### config.mk
export PLATFORM = asap7
export DESIGN_NAME = memory_sram_bridge
export DESIGN_NICKNAME = d
export VERILOG_FILES = /design/src/rtl/memory_sram_bridge_pkg.sv /design/src/rtl/memory_sram_bridge_rd_pipe.sv /design/src/rtl/memory_sram_bridge.sv
export SDC_FILE = /design/constraint.sdc
export NUM_CORES = 1
export LEC_CHECK = 0
export BUFFER_PORTS_ARGS = -buffer_cell BUFx2_ASAP7_75t_R
export CORE_ASPECT_RATIO = 1.5
export CORE_MARGIN = 1.2
export CORE_UTILIZATION = 40
export CORNER = WC
export CTS_CLUSTER_DIAMETER = 15
export DETAILED_ROUTE_END_ITERATION = 16
export PLACE_DENSITY_LB_ADDON = 0.15
export SLEW_MARGIN = 0
export SYNTH_ARGS = -nofsm -noshare
export SYNTH_HDL_FRONTEND = slang
export SYNTH_HIERARCHICAL = 1
export SYNTH_MINIMUM_KEEP_SIZE = 0
export SYNTH_SLANG_ARGS = --single-unit
### constraint.sdc
# times in ps, capacitances in fF
create_clock -name iCLOCK -period 1020 [get_ports iCLOCK]
set_clock_uncertainty 5 [all_clocks]
set_input_delay 153 -clock iCLOCK [delete_from_list [all_inputs] [get_ports iCLOCK]]
set_output_delay 153 -clock iCLOCK [all_outputs]
set_load 5 [all_outputs]
### src/rtl/memory_sram_bridge_pkg.sv
// rtl/memory_sram_bridge_pkg.sv - shared types and helpers for the SRAM bridge
// Purpose: FSM state encoding, memory ORDER encodings, read-pipe tag type and
//          the alignment-fault helper used when MEMORY_SRAM_BRIDGE_ALIGN_CHECK_EN
//          is defined.
package memory_sram_bridge_pkg;

    typedef enum logic [2:0] {
        IDLE,
        WR,
        RD_LO,
        RD_HI,
        RD_WAIT,
        RESP
    } state_e;

    localparam logic [1:0] ORDER_BYTE = 2'b00;
    localparam logic [1:0] ORDER_HALF = 2'b01;
    localparam logic [1:0] ORDER_WORD = 2'b10;
    localparam logic [1:0] ORDER_NONE = 2'b11;

    // One entry per SRAM read strobe: which half of the 64-bit response it fills.
    typedef struct packed {
        logic valid;
        logic hi;
    } rd_tag_t;

    function automatic logic align_fault(input logic [1:0] order, input logic [1:0] addr_lo);
        logic f;
        case (order)
            ORDER_HALF: f = addr_lo[0];
            ORDER_WORD: f = |addr_lo;
            ORDER_BYTE: f = 1'b0;
            ORDER_NONE: f = 1'b0;
            default:    f = 1'b0;
        endcase
        return f;
    endfunction

endpackage

### src/rtl/memory_sram_bridge_rd_pipe.sv
// rtl/memory_sram_bridge_rd_pipe.sv - read-tag delay line matching SRAM read latency
// Purpose: tags every SRAM read strobe and raises a capture strobe for the lo or
//          hi response word exactly P_RD_LAT cycles after the strobe.
// Ports:
//   clk_i, rst_i      clock, asynchronous active-high reset
//   clr_i             synchronous clear (drops all outstanding tags)
//   push_i, push_hi_i read strobe this cycle, and whether it is the hi word
//   cap_lo_o/cap_hi_o capture iSRAM_RDATA into the lo/hi response word now
module memory_sram_bridge_rd_pipe
    import memory_sram_bridge_pkg::*;
#(
    parameter int P_RD_LAT = 1
) (
    input  logic clk_i,
    input  logic rst_i,
    input  logic clr_i,
    input  logic push_i,
    input  logic push_hi_i,
    output logic cap_lo_o,
    output logic cap_hi_o
);

    rd_tag_t pipe_q [P_RD_LAT];
    rd_tag_t tag_d;

    assign tag_d = '{valid: push_i, hi: push_hi_i};

    // Stage k holds the tag of a strobe issued k+1 cycles ago, so the last
    // stage lines up with the cycle the SRAM presents that word.
    always_ff @(posedge clk_i or posedge rst_i) begin
        if (rst_i) begin
            for (int i = 0; i < P_RD_LAT; i++) pipe_q[i] <= '0;
        end else if (clr_i) begin
            for (int i = 0; i < P_RD_LAT; i++) pipe_q[i] <= '0;
        end else begin
            pipe_q[0] <= tag_d;
            for (int i = 1; i < P_RD_LAT; i++) pipe_q[i] <= pipe_q[i-1];
        end
    end

    assign cap_lo_o = pipe_q[P_RD_LAT-1].valid && !pipe_q[P_RD_LAT-1].hi;
    assign cap_hi_o = pipe_q[P_RD_LAT-1].valid &&  pipe_q[P_RD_LAT-1].hi;

endmodule

### src/rtl/memory_sram_bridge.sv
// rtl/memory_sram_bridge.sv - processor memory port to synchronous 32-bit SRAM bridge
// Purpose: accepts one request at a time; writes one masked word, reads two
//          consecutive words and returns them as one 64-bit beat with VALID/BUSY.
// Config macro: MEMORY_SRAM_BRIDGE_ALIGN_CHECK_EN enables the alignment-fault
//          path and oERROR; without it ORDER is ignored and oERROR is 0.
// Ports:
//   iCLOCK, iRESET (async), iRESET_SYNC (sync clear)
//   iMEMORY_REQ/ORDER/MASK/RW/ADDR/DATA, oMEMORY_LOCK   request side
//   oMEMORY_VALID, iMEMORY_BUSY, oMEMORY_DATA           response side
//   oSRAM_CE/WE/BE/ADDR/WDATA, iSRAM_RDATA              SRAM side
//   oERROR                                              alignment-fault pulse
module memory_sram_bridge
    import memory_sram_bridge_pkg::*;
#(
    parameter int P_ADDR_W = 16,
    parameter int P_RD_LAT = 1
) (
    input  logic                iCLOCK,
    input  logic                iRESET,
    input  logic                iRESET_SYNC,
    input  logic                iMEMORY_REQ,
    output logic                oMEMORY_LOCK,
    input  logic [1:0]          iMEMORY_ORDER,
    input  logic [3:0]          iMEMORY_MASK,
    input  logic                iMEMORY_RW,
    input  logic [31:0]         iMEMORY_ADDR,
    input  logic [31:0]         iMEMORY_DATA,
    output logic                oMEMORY_VALID,
    input  logic                iMEMORY_BUSY,
    output logic [63:0]         oMEMORY_DATA,
    output logic                oSRAM_CE,
    output logic                oSRAM_WE,
    output logic [3:0]          oSRAM_BE,
    output logic [P_ADDR_W-1:0] oSRAM_ADDR,
    output logic [31:0]         oSRAM_WDATA,
    input  logic [31:0]         iSRAM_RDATA,
    output logic                oERROR
);

    state_e                state_q, state_d;
    logic                  lock_q;
    logic                  err_q, err_d;
    logic [P_ADDR_W-1:0]   waddr_q;
    logic [31:0]           wdata_q;
    logic [3:0]            mask_q;
    logic [63:0]           data_q;
    logic                  accept;
    logic                  fault;
    logic                  rd_push_lo, rd_push_hi;
    logic                  cap_lo, cap_hi;
    logic                  unused_inputs;

    assign accept = iMEMORY_REQ && (state_q == IDLE);

`ifdef MEMORY_SRAM_BRIDGE_ALIGN_CHECK_EN
    assign fault = align_fault(iMEMORY_ORDER, iMEMORY_ADDR[1:0]);
`else
    assign fault = 1'b0;
`endif

    // Byte-lane and out-of-range address bits never reach the SRAM.
    assign unused_inputs = ^{iMEMORY_ORDER, iMEMORY_ADDR[31:P_ADDR_W+2], iMEMORY_ADDR[1:0]};

    always_comb begin
        state_d     = state_q;
        err_d       = 1'b0;
        rd_push_lo  = 1'b0;
        rd_push_hi  = 1'b0;
        oSRAM_CE    = 1'b0;
        oSRAM_WE    = 1'b0;
        oSRAM_BE    = 4'h0;
        oSRAM_ADDR  = '0;
        oSRAM_WDATA = 32'h0;
        case (state_q)
            IDLE: begin
                if (accept) begin
                    if (fault) begin
                        // Faulting write is dropped; faulting read answers with zeros.
                        err_d   = 1'b1;
                        state_d = iMEMORY_RW ? IDLE : RESP;
                    end else begin
                        state_d = iMEMORY_RW ? WR : RD_LO;
                    end
                end
            end
            WR: begin
                oSRAM_CE    = 1'b1;
                oSRAM_WE    = 1'b1;
                oSRAM_BE    = mask_q;
                oSRAM_ADDR  = waddr_q;
                oSRAM_WDATA = wdata_q;
                state_d     = IDLE;
            end
            RD_LO: begin
                oSRAM_CE   = 1'b1;
                oSRAM_BE   = 4'hF;
                oSRAM_ADDR = {waddr_q[P_ADDR_W-1:1], 1'b0};
                rd_push_lo = 1'b1;
                state_d    = RD_HI;
            end
            RD_HI: begin
                // The lo word is even, so setting bit 0 is the +1 word and cannot carry.
                oSRAM_CE   = 1'b1;
                oSRAM_BE   = 4'hF;
                oSRAM_ADDR = {waddr_q[P_ADDR_W-1:1], 1'b1};
                rd_push_hi = 1'b1;
                state_d    = RD_WAIT;
            end
            RD_WAIT: begin
                if (cap_hi) state_d = RESP;
            end
            RESP: begin
                if (!iMEMORY_BUSY) state_d = IDLE;
            end
            default: state_d = IDLE;
        endcase
    end

    always_ff @(posedge iCLOCK or posedge iRESET) begin
        if (iRESET) begin
            state_q <= IDLE;
            lock_q  <= 1'b0;
            err_q   <= 1'b0;
            waddr_q <= '0;
            wdata_q <= 32'h0;
            mask_q  <= 4'h0;
            data_q  <= 64'h0;
        end else if (iRESET_SYNC) begin
            state_q <= IDLE;
            lock_q  <= 1'b0;
            err_q   <= 1'b0;
            waddr_q <= '0;
            wdata_q <= 32'h0;
            mask_q  <= 4'h0;
            data_q  <= 64'h0;
        end else begin
            state_q <= state_d;
            // LOCK tracks the state being entered so it is already 0 in the first IDLE cycle.
            lock_q  <= (state_d != IDLE);
            err_q   <= err_d;
            if (accept) begin
                waddr_q <= iMEMORY_ADDR[P_ADDR_W+1:2];
                wdata_q <= iMEMORY_DATA;
                mask_q  <= iMEMORY_MASK;
            end
            if (accept && fault) data_q <= 64'h0;
            if (cap_lo) data_q[31:0]  <= iSRAM_RDATA;
            if (cap_hi) data_q[63:32] <= iSRAM_RDATA;
        end
    end

    memory_sram_bridge_rd_pipe #(
        .P_RD_LAT (P_RD_LAT)
    ) u_rd_pipe (
        .clk_i     (iCLOCK),
        .rst_i     (iRESET),
        .clr_i     (iRESET_SYNC),
        .push_i    (rd_push_lo | rd_push_hi),
        .push_hi_i (rd_push_hi),
        .cap_lo_o  (cap_lo),
        .cap_hi_o  (cap_hi)
    );

    assign oMEMORY_LOCK  = lock_q;
    assign oMEMORY_VALID = (state_q == RESP);
    assign oMEMORY_DATA  = data_q;
    assign oERROR        = err_q;

endmodule

# After elaboration in Yosys (flattened, before gate mapping)
# Cells that the tools add are included.
# W data, S select, Z words.
[totals]
ff_bits = 122
in_bits = 108
output_inout_bits = 121
[classes]
n_eq_ne = 5
n_mux = 24
n_bitwise = 1
n_reduce_logical = 11
[ops]
columns = ["op", "count"]
rows = [
  ["$mux W32", 5],
  ["$mux W64", 1],
  ["$pmux W16 S3", 1],
  ["$mux W16", 2],
  ["$pmux W3 S5", 1],
  ["$mux W3", 4],
  ["$mux W4", 2],
  ["$pmux W4 S2", 1],
  ["$eq A3 B2 Y1 const B", 2],
  ["$eq A3 B3 Y1 const B", 2],
  ["$reduce_bool A2 Y1", 3],
  ["$mux W1", 5],
  ["$mux W2", 2],
  ["$eq A3 B1 Y1 const B", 1],
  ["$logic_and A1 B1 Y1", 3],
  ["$logic_not A3 Y1", 1],
  ["$reduce_bool A3 Y1", 1],
  ["$reduce_or A3 Y1", 1],
  ["$reduce_or A2 Y1", 1],
  ["$logic_not A1 Y1", 1],
  ["$or A1 B1 Y1", 1],
]

# Longest topological paths before layout
# Gate-level depths: netlist of run 1.
[depth]
ltp_word = 6
ltp_mapped = 7
depth_no_buf = 5

# Cells and area by module
# The synthesis of run 1 kept the hierarchy.
[modules_own_cells]
columns = ["module", "instances", "cells_per_inst", "area_per_inst_um2"]
rows = [
  ["memory_sram_bridge", 1, 635, 89.405],
  ["memory_sram_bridge_rd_pipe", 1, 10, 1.487],
]

# Worst setup path after synthesis of run 1
# Ideal clock, no wire load.
[synth_timing]
path_kind = "register -> output"
startpoint = "reg state_q[2]"
endpoint = "out oSRAM_WDATA[12]"
arrival_time_ps = 316.0
required_ps = 862.0
path_slack_ps = 546.0
path_stages_with_launch = 6
cell_sequence = "DFFASRHQNx1 -> INVx1 -> OR3x1 -> BUFx6f -> BUFx6f -> NOR2x1"
[synth_between]
elab_chain_cells = 2
[synth_rtl]
columns = ["item", "line", "source"]
rows = [
  ["start, declared", "memory_sram_bridge.sv:40", "state_e state_q, state_d;"],
  ["start signal, assigned", "memory_sram_bridge.sv:137", "state_q <= state_d;"],
  ["$eq A3 B1 Y1", "memory_sram_bridge.sv:74", "case (state_q)"],
  ["$mux W32", "memory_sram_bridge.sv:74", ""],
  ["end, declared", "memory_sram_bridge.sv:35", "output logic [31:0] oSRAM_WDATA,"],
]
# Every way passes these cells.

# Worst setup path after layout of run 1
[layout_timing]
startpoint = "reg state_q[2]"
endpoint = "out oSRAM_WDATA[24]"
# The elaborated chain is that of the path after synthesis.

==> impl_metrics.py, run 1 <==
metrics = {
    "finish": {
        "fin_area_um2": 112.2,
        "antenna-diode-count": 0,
        "nets": 1005,
        "areaGrowthSynthToFinish_pct": 23.45,
        "drive_above_1_share_pct": 43.23,
    },
    "setup_path": {
        "cp.required_ps": 862,
        "worst-endpoint-arrival_ps": 644,
        "timing.critical_path.from_type": "register",
        "critical-path-max-stage-delay_ps": 126,
        "critical_path.top_delay_family": "buffers and inverters",
        "crit_buf_inv": 3,
        "path_cells": "INVx1 -> OR3x1 -> BUFx3 -> NOR2x1 -> BUFx2",
        "critPathKind": "reg2out",
        "timing.critical_path.to_type": "output pin",
        "critical_path_peak_fanout": 21,
        "slowest_stage_cell_crit_path": "DFFASRHQNx1",
    },
    "power": {
        "power.combinational.fraction_pct": 17.0,
        "irDropWorstVdd_mv": 0.8881,
        "switching_share_pct": 29.84,
        "cellLeakagePower_nw": 1221,
        "share_clk_of_total_power_pct": 50.3,
        "fin_total_pwr_uw": 241.0,
        "internal_power_uw": 167.9,
        "power_per_cell_area_nw_per_um2": 2148,
        "net-switching-power_uw": 71.93,
        "seq_power_share_pct": 32.7,
    },
    "synth": {
        "synthesis.yosys.warnings": 33,
        "netlist-cell-type-count": 28,
        "synth_area_per_cell_um2": 0.1409,
        "total_standard_cell_area_after_synthesis_um2": 90.89,
        "post_synthesis_sequential_element_count": 122,
        "share_of_synthesized_area_occupied_by_flip_flops_and_latches_pct": 50.88,
        "gate_count_post_synth": 645,
    },
    "floorplan": {
        "io_pins": 229,
        "die_width_um": 14.71,
        "initial_utilization_pct": 40.99,
        "placement_rows": 67,
        "design.core.area_um2": 221.7,
        "dieHeight_um": 20.86,
        "floorplan.die_area_um2": 306.8,
    },
    "global_routing": {
        "globalRouteTotalUtil_pct": 7.846,
        "pin_count_of_the_biggest_net_entering_global_routing": 93,
        "grt_first_pass_wirelength_um": 3001,
        "first_global_vias": 5719,
        "grt-ovfl-total": 0,
    },
    "run": {
        "maxCapViolations": 0,
    },
    "drt": {
        "final_antenna_net_count": 0,
        "drt_iter0_markers": 117,
        "routed_len_inst_um": 1.860,
        "wl_um": 1940,
        "route.vias.total": 6158,
        "post-route-drc-count": 0,
        "detailedRoute.firstPassIterationCount": 4,
        "vias_per_cell": 5.904,
    },
    "sta": {
        "max_freq_mhz": 1248,
        "period_minus_slack_ps": 801.5,
        "rsz0062_at_grt": "false",
        "timing.hold.ws_ps": 36.46,
        "fin_crit_sh_pct": 78.58,
        "report.final.slew_viol_count": 0,
        "worst_pin_slew_ps": 254.5,
        "relSlewSlack_pct": 20.47,
        "finalSetupTns_ps": 0,
        "setup_viol_count_final": 0,
        "final-hold-violation-count": 0,
    },
    "clock_tree": {
        "cts.reportedPaths.clkPinSlew_ps": 22,
        "post_cts_hold_buffer_count": 0,
        "post_cts.resized_instances": 0,
        "ctsHtreeMaxLevel": 4,
        "clock_sinks": 122,
        "setup_bufs_post_cts": 0,
        "clock_tree.buffer_depth": 2,
        "insertion_delay_ps": 122,
        "clock_tree_from_tritoncts": "built",
        "cts_root_buf": "BUFx4",
        "cts_made_buffers": 17,
    },
    "min_path": {
        "holdCritPathClass": "in2async",
    },
    "outcome": {
        "status": "complete, no violations",
    },
    "place": {
        "port_buffers": 209,
        "dp_hpwl_um": 1405,
        "place_congestion": 0.5717,
        "postPlaceCellArea_um2": 107.0,
    },
}
-- power by group through the flow --
| stage | clock (mW) | combinational [mW] | sequential [mW] |
|---|---|---|---|
| after floorplan | 0 | 0.0341 | 0.0799 |
| after global placement | 0 | 0.0411 | 0.0803 |
| final | 0.121 | 0.0410 | 0.0788 |
| after detailed placement | 0 | 0.0412 | 0.0802 |
| after CTS | 0.123 | 0.0413 | 0.0789 |
| after global routing | 0.128 | 0.0435 | 0.0792 |
-- flip-flops by register name (all words and copies together), names as in the netlist --
name and cells:
oMEMORY_DATA 64, wdata_q 32, waddr_q 16, mask_q 4, state_q 3, u_rd_pipe/pipe_q 2
oMEMORY_LOCK 1
-- synthesized netlist by cell type --
library cell,n,share of area (%)
TIELOx1,1,0.048
AO21x1,4,0.38
BUFx12f,1,0.29
NOR2x2,8,1.3
OR3x1,1,0.096
NOR2x1,41,3.9
AND4x1,1,0.11
BUFx6f,9,1.4
INVx2,4,0.26
INVx1,156,7.5
AO211x2,1,0.26
DFFASRHQNx1,122,51
BUFx3,33,3.2
AND4x2,1,0.13
OA211x2,66,8.5
AND2x4,4,0.64
OA21x2,5,0.56
AO22x2,50,8.0
BUFx4f,3,0.38
AO32x1,1,0.13
AO22x1,2,0.29
BUFx2,57,4.6
AND3x1,1,0.096
TIEHIx1,2,0.096
INVx3,2,0.16
AND2x2,3,0.29
NAND2x1,65,6.3
AND3x4,1,0.22
-- placed cells by master (no fill, tap or decap), types with 8 or more instances in the layout --
cell type,synthesis,layout
AO22x2,50,50
BUFx10,0,20
BUFx2,57,216
DFFASRHQNx1,122,122
INVx1,156,155
NAND2x1,65,65
NOR2x1,41,41
NOR2x2,8,8
OA211x2,66,66
TIEHIx1,2,122
-- area by class of cell --
cell class | count | area (um2)
timing repair buffer | 216 | 15.85
clock buffer | 27 | 4.928
fill | 1239 | 109.5
clock inverter | 4 | 0.3062
inverter | 162 | 7.246
sequential | 122 | 46.25
multi-input combinational | 255 | 28.34
tap | 134 | 3.907
tie | 123 | 5.380
-- worst reg2reg max path, stage delays in order, from the launching register on --
cell and delay (ps):
DFFASRHQNx1 103, NOR2x1 117, BUFx3 143, OA211x2 95
-- stage by stage --
stage                     std cells  setup slack [ps]  utilization [%]
after global placement         1012             353.2            48.24
after detailed placement       1012             351.1            48.24
after CTS                      1043             214.2            50.60
final                          1043             218.5            50.60
after global routing           1043             184.9            50.60
after floorplan                 765             293.9                -
-- kinds of logic after synthesis --
kind of cell	count (synthesis)	share of synthesized area (%)
other	3	0.1444
DFF	122	50.88
AOI/OAI and AO/OA	129	18.11
and+or+nand+nor	126	13.07
buffers and inverters	265	17.79
-- path summary, 6_finish.rpt --
check,from,endpoint,slack [ps],cells after the start
setup / recovery,state_q[2],oSRAM_WDATA[24],218,5
hold / removal,iRESET,u_rd_pipe/pipe_q[0],36,2
setup reg to reg,u_rd_pipe/pipe_q[1],oMEMORY_DATA[46],522,3
hold reg to reg,waddr_q[0],waddr_q[0],98,2
max in group asynchronous,iRESET,oMEMORY_DATA[13],771,3
min in group iCLOCK,iMEMORY_ADDR[6],waddr_q[4],52,2
-- metal layers --
metal | part of all wire [%] | global-route usage (%) | wire [um] | up-vias
M1 | - | - | - | 2315
M2 | 34 | 15.77 | 667 | 3303
M3 | 47 | 15.12 | 920 | 385
M4 | 10 | 3.814 | 198 | 153
M5 | 7.9 | 4.135 | 154 | 2
M6 | 0 | 0 | 0 | 0
M7 | 0 | 0 | 0 | -
Power figures use the tool's default switching activity.
==> run 2: changes to the inputs <==
==> constraint.sdc (replaced) <==
# times in ps, capacitances in fF
create_clock -name iCLOCK -period 670 [get_ports iCLOCK]
set_clock_uncertainty 5 [all_clocks]
set_input_delay 100.5 -clock iCLOCK [delete_from_list [all_inputs] [get_ports iCLOCK]]
set_output_delay 100.5 -clock iCLOCK [all_outputs]
set_load 5 [all_outputs]
==> run 2 against run 1 <==
Final cell count grew 5.6%. Sequential power grew 52%. First-iteration DRC count shrank 0.85%. Register-to-register slack lost 310 ps. Utilization grew 2.2 points. Count of clock-buffer cells in the layout grew 1. Hold slack lost 25 ps. Worst setup slack lost 190 ps. Routed wire length grew 3.2%. Combinational power grew 65%.
==> impl_metrics.py, run 2 (same netlist as run 1, synthesis figures left out) <==
metrics = {
    "min_path": {
        "holdCritPathClass": "in2async",
    },
    "sta": {
        "report.final.slew_viol_count": 0,
        "final-hold-violation-count": 0,
        "period_minus_slack_ps": 640.1,
        "finalSetupTns_ps": 0,
        "relSlewSlack_pct": 24.05,
        "worst_pin_slew_ps": 243.0,
        "rsz0062_at_grt": "false",
        "fin_crit_sh_pct": 95.54,
        "max_freq_mhz": 1562,
        "setup_viol_count_final": 0,
    },
    "drt": {
        "vias_per_cell": 5.748,
        "wire_length_on_m4_um": 196,
        "drt_iter0_markers": 116,
        "routed_len_inst_um": 1.819,
        "wl_um": 2003,
        "wl_m3_um": 970,
        "m2Wirelength_um": 695,
        "route.vias.total": 6328,
        "post-route-drc-count": 0,
        "topRoutingLayerUsed": "M5",
        "final_antenna_net_count": 0,
        "detailedRoute.firstPassIterationCount": 4,
    },
    "global_routing": {
        "pin_count_of_the_biggest_net_entering_global_routing": 83,
        "globalRouteTotalUtil_pct": 8.052,
        "grt-ovfl-total": 0,
        "first_global_vias": 6089,
        "grt_first_pass_wirelength_um": 3103,
    },
    "floorplan": {
        "initial_utilization_pct": 40.99,
        "placement_rows": 67,
        "io_pins": 229,
        "die_width_um": 14.71,
        "floorplan.die_area_um2": 306.8,
        "dieHeight_um": 20.86,
        "design.core.area_um2": 221.7,
    },
    "clock_tree": {
        "clock_tree_from_tritoncts": "built",
        "post_cts.resized_instances": 0,
        "cts.reportedPaths.clkPinSlew_ps": 22,
        "cts_root_buf": "BUFx4",
        "clock_tree.buffer_depth": 2,
        "setup_bufs_post_cts": 0,
        "ctsHtreeMaxLevel": 4,
        "cts_made_buffers": 17,
        "insertion_delay_ps": 122,
        "post_cts_hold_buffer_count": 51,
        "clock_sinks": 122,
    },
    "setup_path": {
        "timing.critical_path.to_type": "output pin",
        "critical_path_peak_fanout": 13,
        "path_common_cell": "BUFx2",
        "worst-endpoint-arrival_ps": 535,
        "cp.required_ps": 565,
        "critPathKind": "reg2out",
        "crit_buf_inv": 3,
        "critical_path.top_delay_family": "buffers and inverters",
        "slowest_stage_cell_crit_path": "DFFASRHQNx1",
        "path_cells": "INVx1 -> AO21x1 -> BUFx2 -> NOR2x1 -> BUFx2",
        "critical-path-max-stage-delay_ps": 126,
        "timing.critical_path.from_type": "register",
    },
    "finish": {
        "areaGrowthSynthToFinish_pct": 28.78,
        "largest_register_ff_count": 64,
        "layout.cells.most_common_list": "272 x BUFx2, 155 x INVx1, 122 x DFFASRHQNx1, 122 x TIEHIx1, 66 x OA211x2",
        "drive_above_1_share_pct": 46.64,
        "nets": 1062,
        "antenna-diode-count": 0,
        "fin_area_um2": 117.0,
        "layout_commonest_cell": "BUFx2",
    },
    "power": {
        "share_clk_of_total_power_pct": 49.8,
        "net-switching-power_uw": 111.6,
        "internal_power_uw": 260.8,
        "irDropWorstVdd_mv": 1.353,
        "power_per_cell_area_nw_per_um2": 3193,
        "fin_total_pwr_uw": 373.7,
        "power.combinational.fraction_pct": 18.1,
        "cellLeakagePower_nw": 1293,
        "switching_share_pct": 29.86,
        "seq_power_share_pct": 32.1,
    },
    "place": {
        "place_congestion": 0.5541,
        "dp_hpwl_um": 1412,
        "postPlaceCellArea_um2": 107.1,
        "port_buffers": 209,
    },
    "run": {
        "maxCapViolations": 0,
    },
    "outcome": {
        "status": "complete, no violations",
    },
}
## run 2: power by group through the flow
stage | Combinational [mW] | Sequential [mW] | Clock (mW)
floorplan | 0.0516 | 0.121 | 0
global placement | 0.0625 | 0.122 | 0
detailed placement | 0.0626 | 0.122 | 0
CTS | 0.0669 | 0.120 | 0.189
global route | 0.0718 | 0.120 | 0.196
finish | 0.0677 | 0.120 | 0.186
## run 2: worst paths after layout
path	endpoint	cells after the start	from	slack, ps
worst max-delay path	oSRAM_ADDR[6]	5	state_q[2]	30
worst min-delay path	mask_q[2]	3	iRESET	11
worst max register to register	oMEMORY_DATA[29]	5	u_rd_pipe/pipe_q[0]	209
worst min register to register	waddr_q[0]	2	waddr_q[0]	98
max in group asynchronous	oMEMORY_DATA[50]	5	iRESET	495
min in group iCLOCK	oMEMORY_DATA[5]	2	iSRAM_RDATA[5]	22
## run 2: worst reg2reg max path, delay by kind of cell, from the launching register on
| family | cells | stage delay [ps] |
|---|---|---|
| compound gates | 1 | 56 |
| buf+inv | 2 | 216 |
| flops | 1 | 101 |
| simple gates | 2 | 72 |
## run 2: through the flow
step | hold slack (ps) | worst slack [ps] | utilization (%) | instances
after global routing | 5.374 | 2.822 | 52.78 | 1101
after floorplan | 76.34 | 248.5 | - | 765
after detailed placement | 97.90 | 166.7 | 48.31 | 1014
after global placement | 97.71 | 164.0 | 48.31 | 1014
after CTS | 0.1042 | 28.14 | 52.38 | 1097
final | 11.40 | 29.90 | 52.78 | 1101
## run 2: layer usage
layer	vias up	global-route usage, %
M7	-	0
M6	0	0
M5	0	3.563
M4	135	3.866
M3	363	16.19
M2	3400	16.01
M1	2430	-
## run 2: layout make-up
type	instances	area [um2]
Timing Repair Buffer	273	20.62
Clock buffer	28	5.001
Sequential cell	122	46.25
Fill cell	1276	104.7
Tap cell	134	3.907
Inverter	162	7.261
Multi-Input combinational cell	255	28.34
Tie cell	123	5.380
Clock inverter	4	0.2916
==> run 3: changes to the inputs <==
--- a/config.mk
+++ b/config.mk
@@ -13,6 +13,7 @@
 export CTS_CLUSTER_DIAMETER = 15
 export DETAILED_ROUTE_END_ITERATION = 16
 export PLACE_DENSITY_LB_ADDON = 0.15
+export REMOVE_ABC_BUFFERS = 1
 export SLEW_MARGIN = 0
 export SYNTH_ARGS = -nofsm -noshare
 export SYNTH_HDL_FRONTEND = slang
==> run 3 against run 2 <==
Critical path depth is 1 higher. Critical endpoint is now oSRAM_BE[1]. Critical path type unchanged. Via count is essentially flat. Sequential power is essentially flat. Non-clock buffer count shrank 2. Die area is the same. Largest power group unchanged.
==> impl_metrics.py, run 3 (same netlist as run 1, synthesis figures left out) <==
metrics = {
    "place": {
        "port_buffers": 209,
        "dp_hpwl_um": 1362,
        "place_congestion": 0.5309,
        "post-place-cells": 1014,
    },
    "floorplan": {
        "io_pins": 229,
        "design.core.area_um2": 221.7,
        "placement_rows": 67,
        "die_width_um": 14.71,
        "floorplan.die_area_um2": 306.8,
        "dieHeight_um": 20.86,
        "initial_utilization_pct": 40.99,
    },
    "setup_path": {
        "worst-endpoint-arrival_ps": 535,
        "ff2ff_setup_slack_ps": 210,
        "crit_buf_inv": 4,
        "critical-path-max-stage-delay_ps": 127,
        "critical_path_peak_fanout": 16,
        "path_common_cell": "BUFx2",
        "cp.required_ps": 565,
        "timing.critical_path.from_type": "register",
        "timing.critical_path.to_type": "output pin",
        "critical_path.top_delay_family": "buffers and inverters",
        "path_cells": "INVx1 -> AO21x1 -> BUFx2 -> INVx3 -> OA21x2 -> BUFx2",
        "critPathKind": "reg2out",
        "slowest_stage_cell_crit_path": "DFFASRHQNx1",
    },
    "global_routing": {
        "pin_count_of_the_biggest_net_entering_global_routing": 54,
        "first_global_vias": 6034,
        "grt-ovfl-total": 0,
        "globalRouteTotalUtil_pct": 7.878,
        "grt_first_pass_wirelength_um": 3066,
    },
    "finish": {
        "largest_register_ff_count": 64,
        "post-route-util_pct": 52.55,
        "sequential_cell_area_in_the_final_layout_um2": 46.25,
        "final_cells": 1098,
        "nets": 1060,
        "antenna-diode-count": 0,
        "drive_above_1_share_pct": 46.47,
        "multi_input_comb_area_um2": 28.34,
        "layout.cells.most_common_list": "267 x BUFx2, 155 x INVx1, 122 x DFFASRHQNx1, 122 x TIEHIx1, 66 x OA211x2",
        "layout_commonest_cell": "BUFx2",
        "areaGrowthSynthToFinish_pct": 28.22,
        "nFillCells": 1239,
    },
    "sta": {
        "report.final.slew_viol_count": 0,
        "period_minus_slack_ps": 641.0,
        "fin_crit_sh_pct": 95.67,
        "relSlewSlack_pct": 19.36,
        "setup_viol_count_final": 0,
        "max_freq_mhz": 1560,
        "finalSetupTns_ps": 0,
        "rsz0062_at_grt": "false",
        "final-hold-violation-count": 0,
        "worst_pin_slew_ps": 258.1,
    },
    "clock_tree": {
        "ctsHtreeMaxLevel": 4,
        "cts_root_buf": "BUFx4",
        "cts_made_buffers": 17,
        "clock_sinks": 122,
        "setup_bufs_post_cts": 0,
        "clock_tree.buffer_depth": 2,
        "clock_tree_from_tritoncts": "built",
        "cts.reportedPaths.clkPinSlew_ps": 21,
        "insertion_delay_ps": 122,
    },
    "drt": {
        "detailedRoute.firstPassIterationCount": 3,
        "post-route-drc-count": 0,
        "wl_m3_um": 888,
        "routed_len_inst_um": 1.770,
        "vias_per_cell": 5.761,
        "route.vias.total": 6326,
        "m2Wirelength_um": 732,
        "wire_length_on_m4_um": 223,
        "wl_um": 1944,
        "topRoutingLayerUsed": "M5",
        "final_antenna_net_count": 0,
        "drt_iter0_markers": 95,
    },
    "min_path": {
        "holdCritPathClass": "in2async",
    },
    "outcome": {
        "status": "complete, no violations",
    },
    "run": {
        "maxCapViolations": 0,
    },
    "power": {
        "power_per_cell_area_nw_per_um2": 3246,
        "irDropWorstVdd_mv": 1.150,
        "cellLeakagePower_nw": 1284,
    },
}
[run 3: repair_timing]
item	4_1_cts	5_1_grt
endpoints found under the hold margin	54	0
hold buffers	53	0
gates resized for setup	0	0
[run 3: metal layers]
layer	GRT usage [%]	vias up
M7	0	-
M6	0	0
M5	3.151	0
M4	4.152	105
M3	14.54	369
M2	17.24	3427
M1	-	2425
[run 3: area by class of cell]
cell class                      instances  share of cell area, %
Tie cell                              123                  4.617
Multi-Input combinational cell        255                  24.32
Inverter                              162                  6.218
Clock buffer                           28                  4.516
Clock inverter                          3                 0.1877
Timing Repair Buffer                  271                  17.10
Tap cell                              134                  3.353
Sequential cell                       122                  39.68
[run 3: final timing paths]
check                      depth (start not counted)         from                   to
max in group asynchronous                          4       iRESET     oMEMORY_DATA[58]
hold reg to reg                                    2   waddr_q[0]           waddr_q[0]
min in group iCLOCK                                3  iRESET_SYNC  u_rd_pipe/pipe_q[0]
hold / removal                                     3       iRESET  u_rd_pipe/pipe_q[1]
setup / recovery                                   6   state_q[2]          oSRAM_BE[1]
setup reg to reg                                   4   state_q[2]            mask_q[2]
[run 3: metrics by stage]
| stage | cell area [um2] | hold slack [ps] | total power [mW] | setup WS, ps |
|---|---|---|---|---|
| 2_1_floorplan | 87.17 | 76.34 | 0.1647 | -17.21 |
| 3_3_place_gp | 107.2 | 97.89 | 0.1844 | 158.6 |
| 3_5_place_dp | 107.2 | 97.89 | 0.1844 | 161.9 |
| 4_1_cts | 116.5 | 6.740 | 0.3827 | 24.90 |
| 5_1_grt | 116.5 | 1.752 | 0.3921 | 6.015 |
| 6_report | 116.5 | 11.64 | 0.3783 | 29.04 |
[run 3: tightest hold or removal path: stages]
cell	delay (ps)
BUFx2	23
BUFx2	32
INVx1	19
[run 3: where the power goes]
group / internal [mW] / switching (mW) / total (mW)
Combinational: 0.0267 / 0.0386 / 0.0663
Clock: 0.127 / 0.0654 / 0.192
Sequential: 0.114 / 0.00616 / 0.120
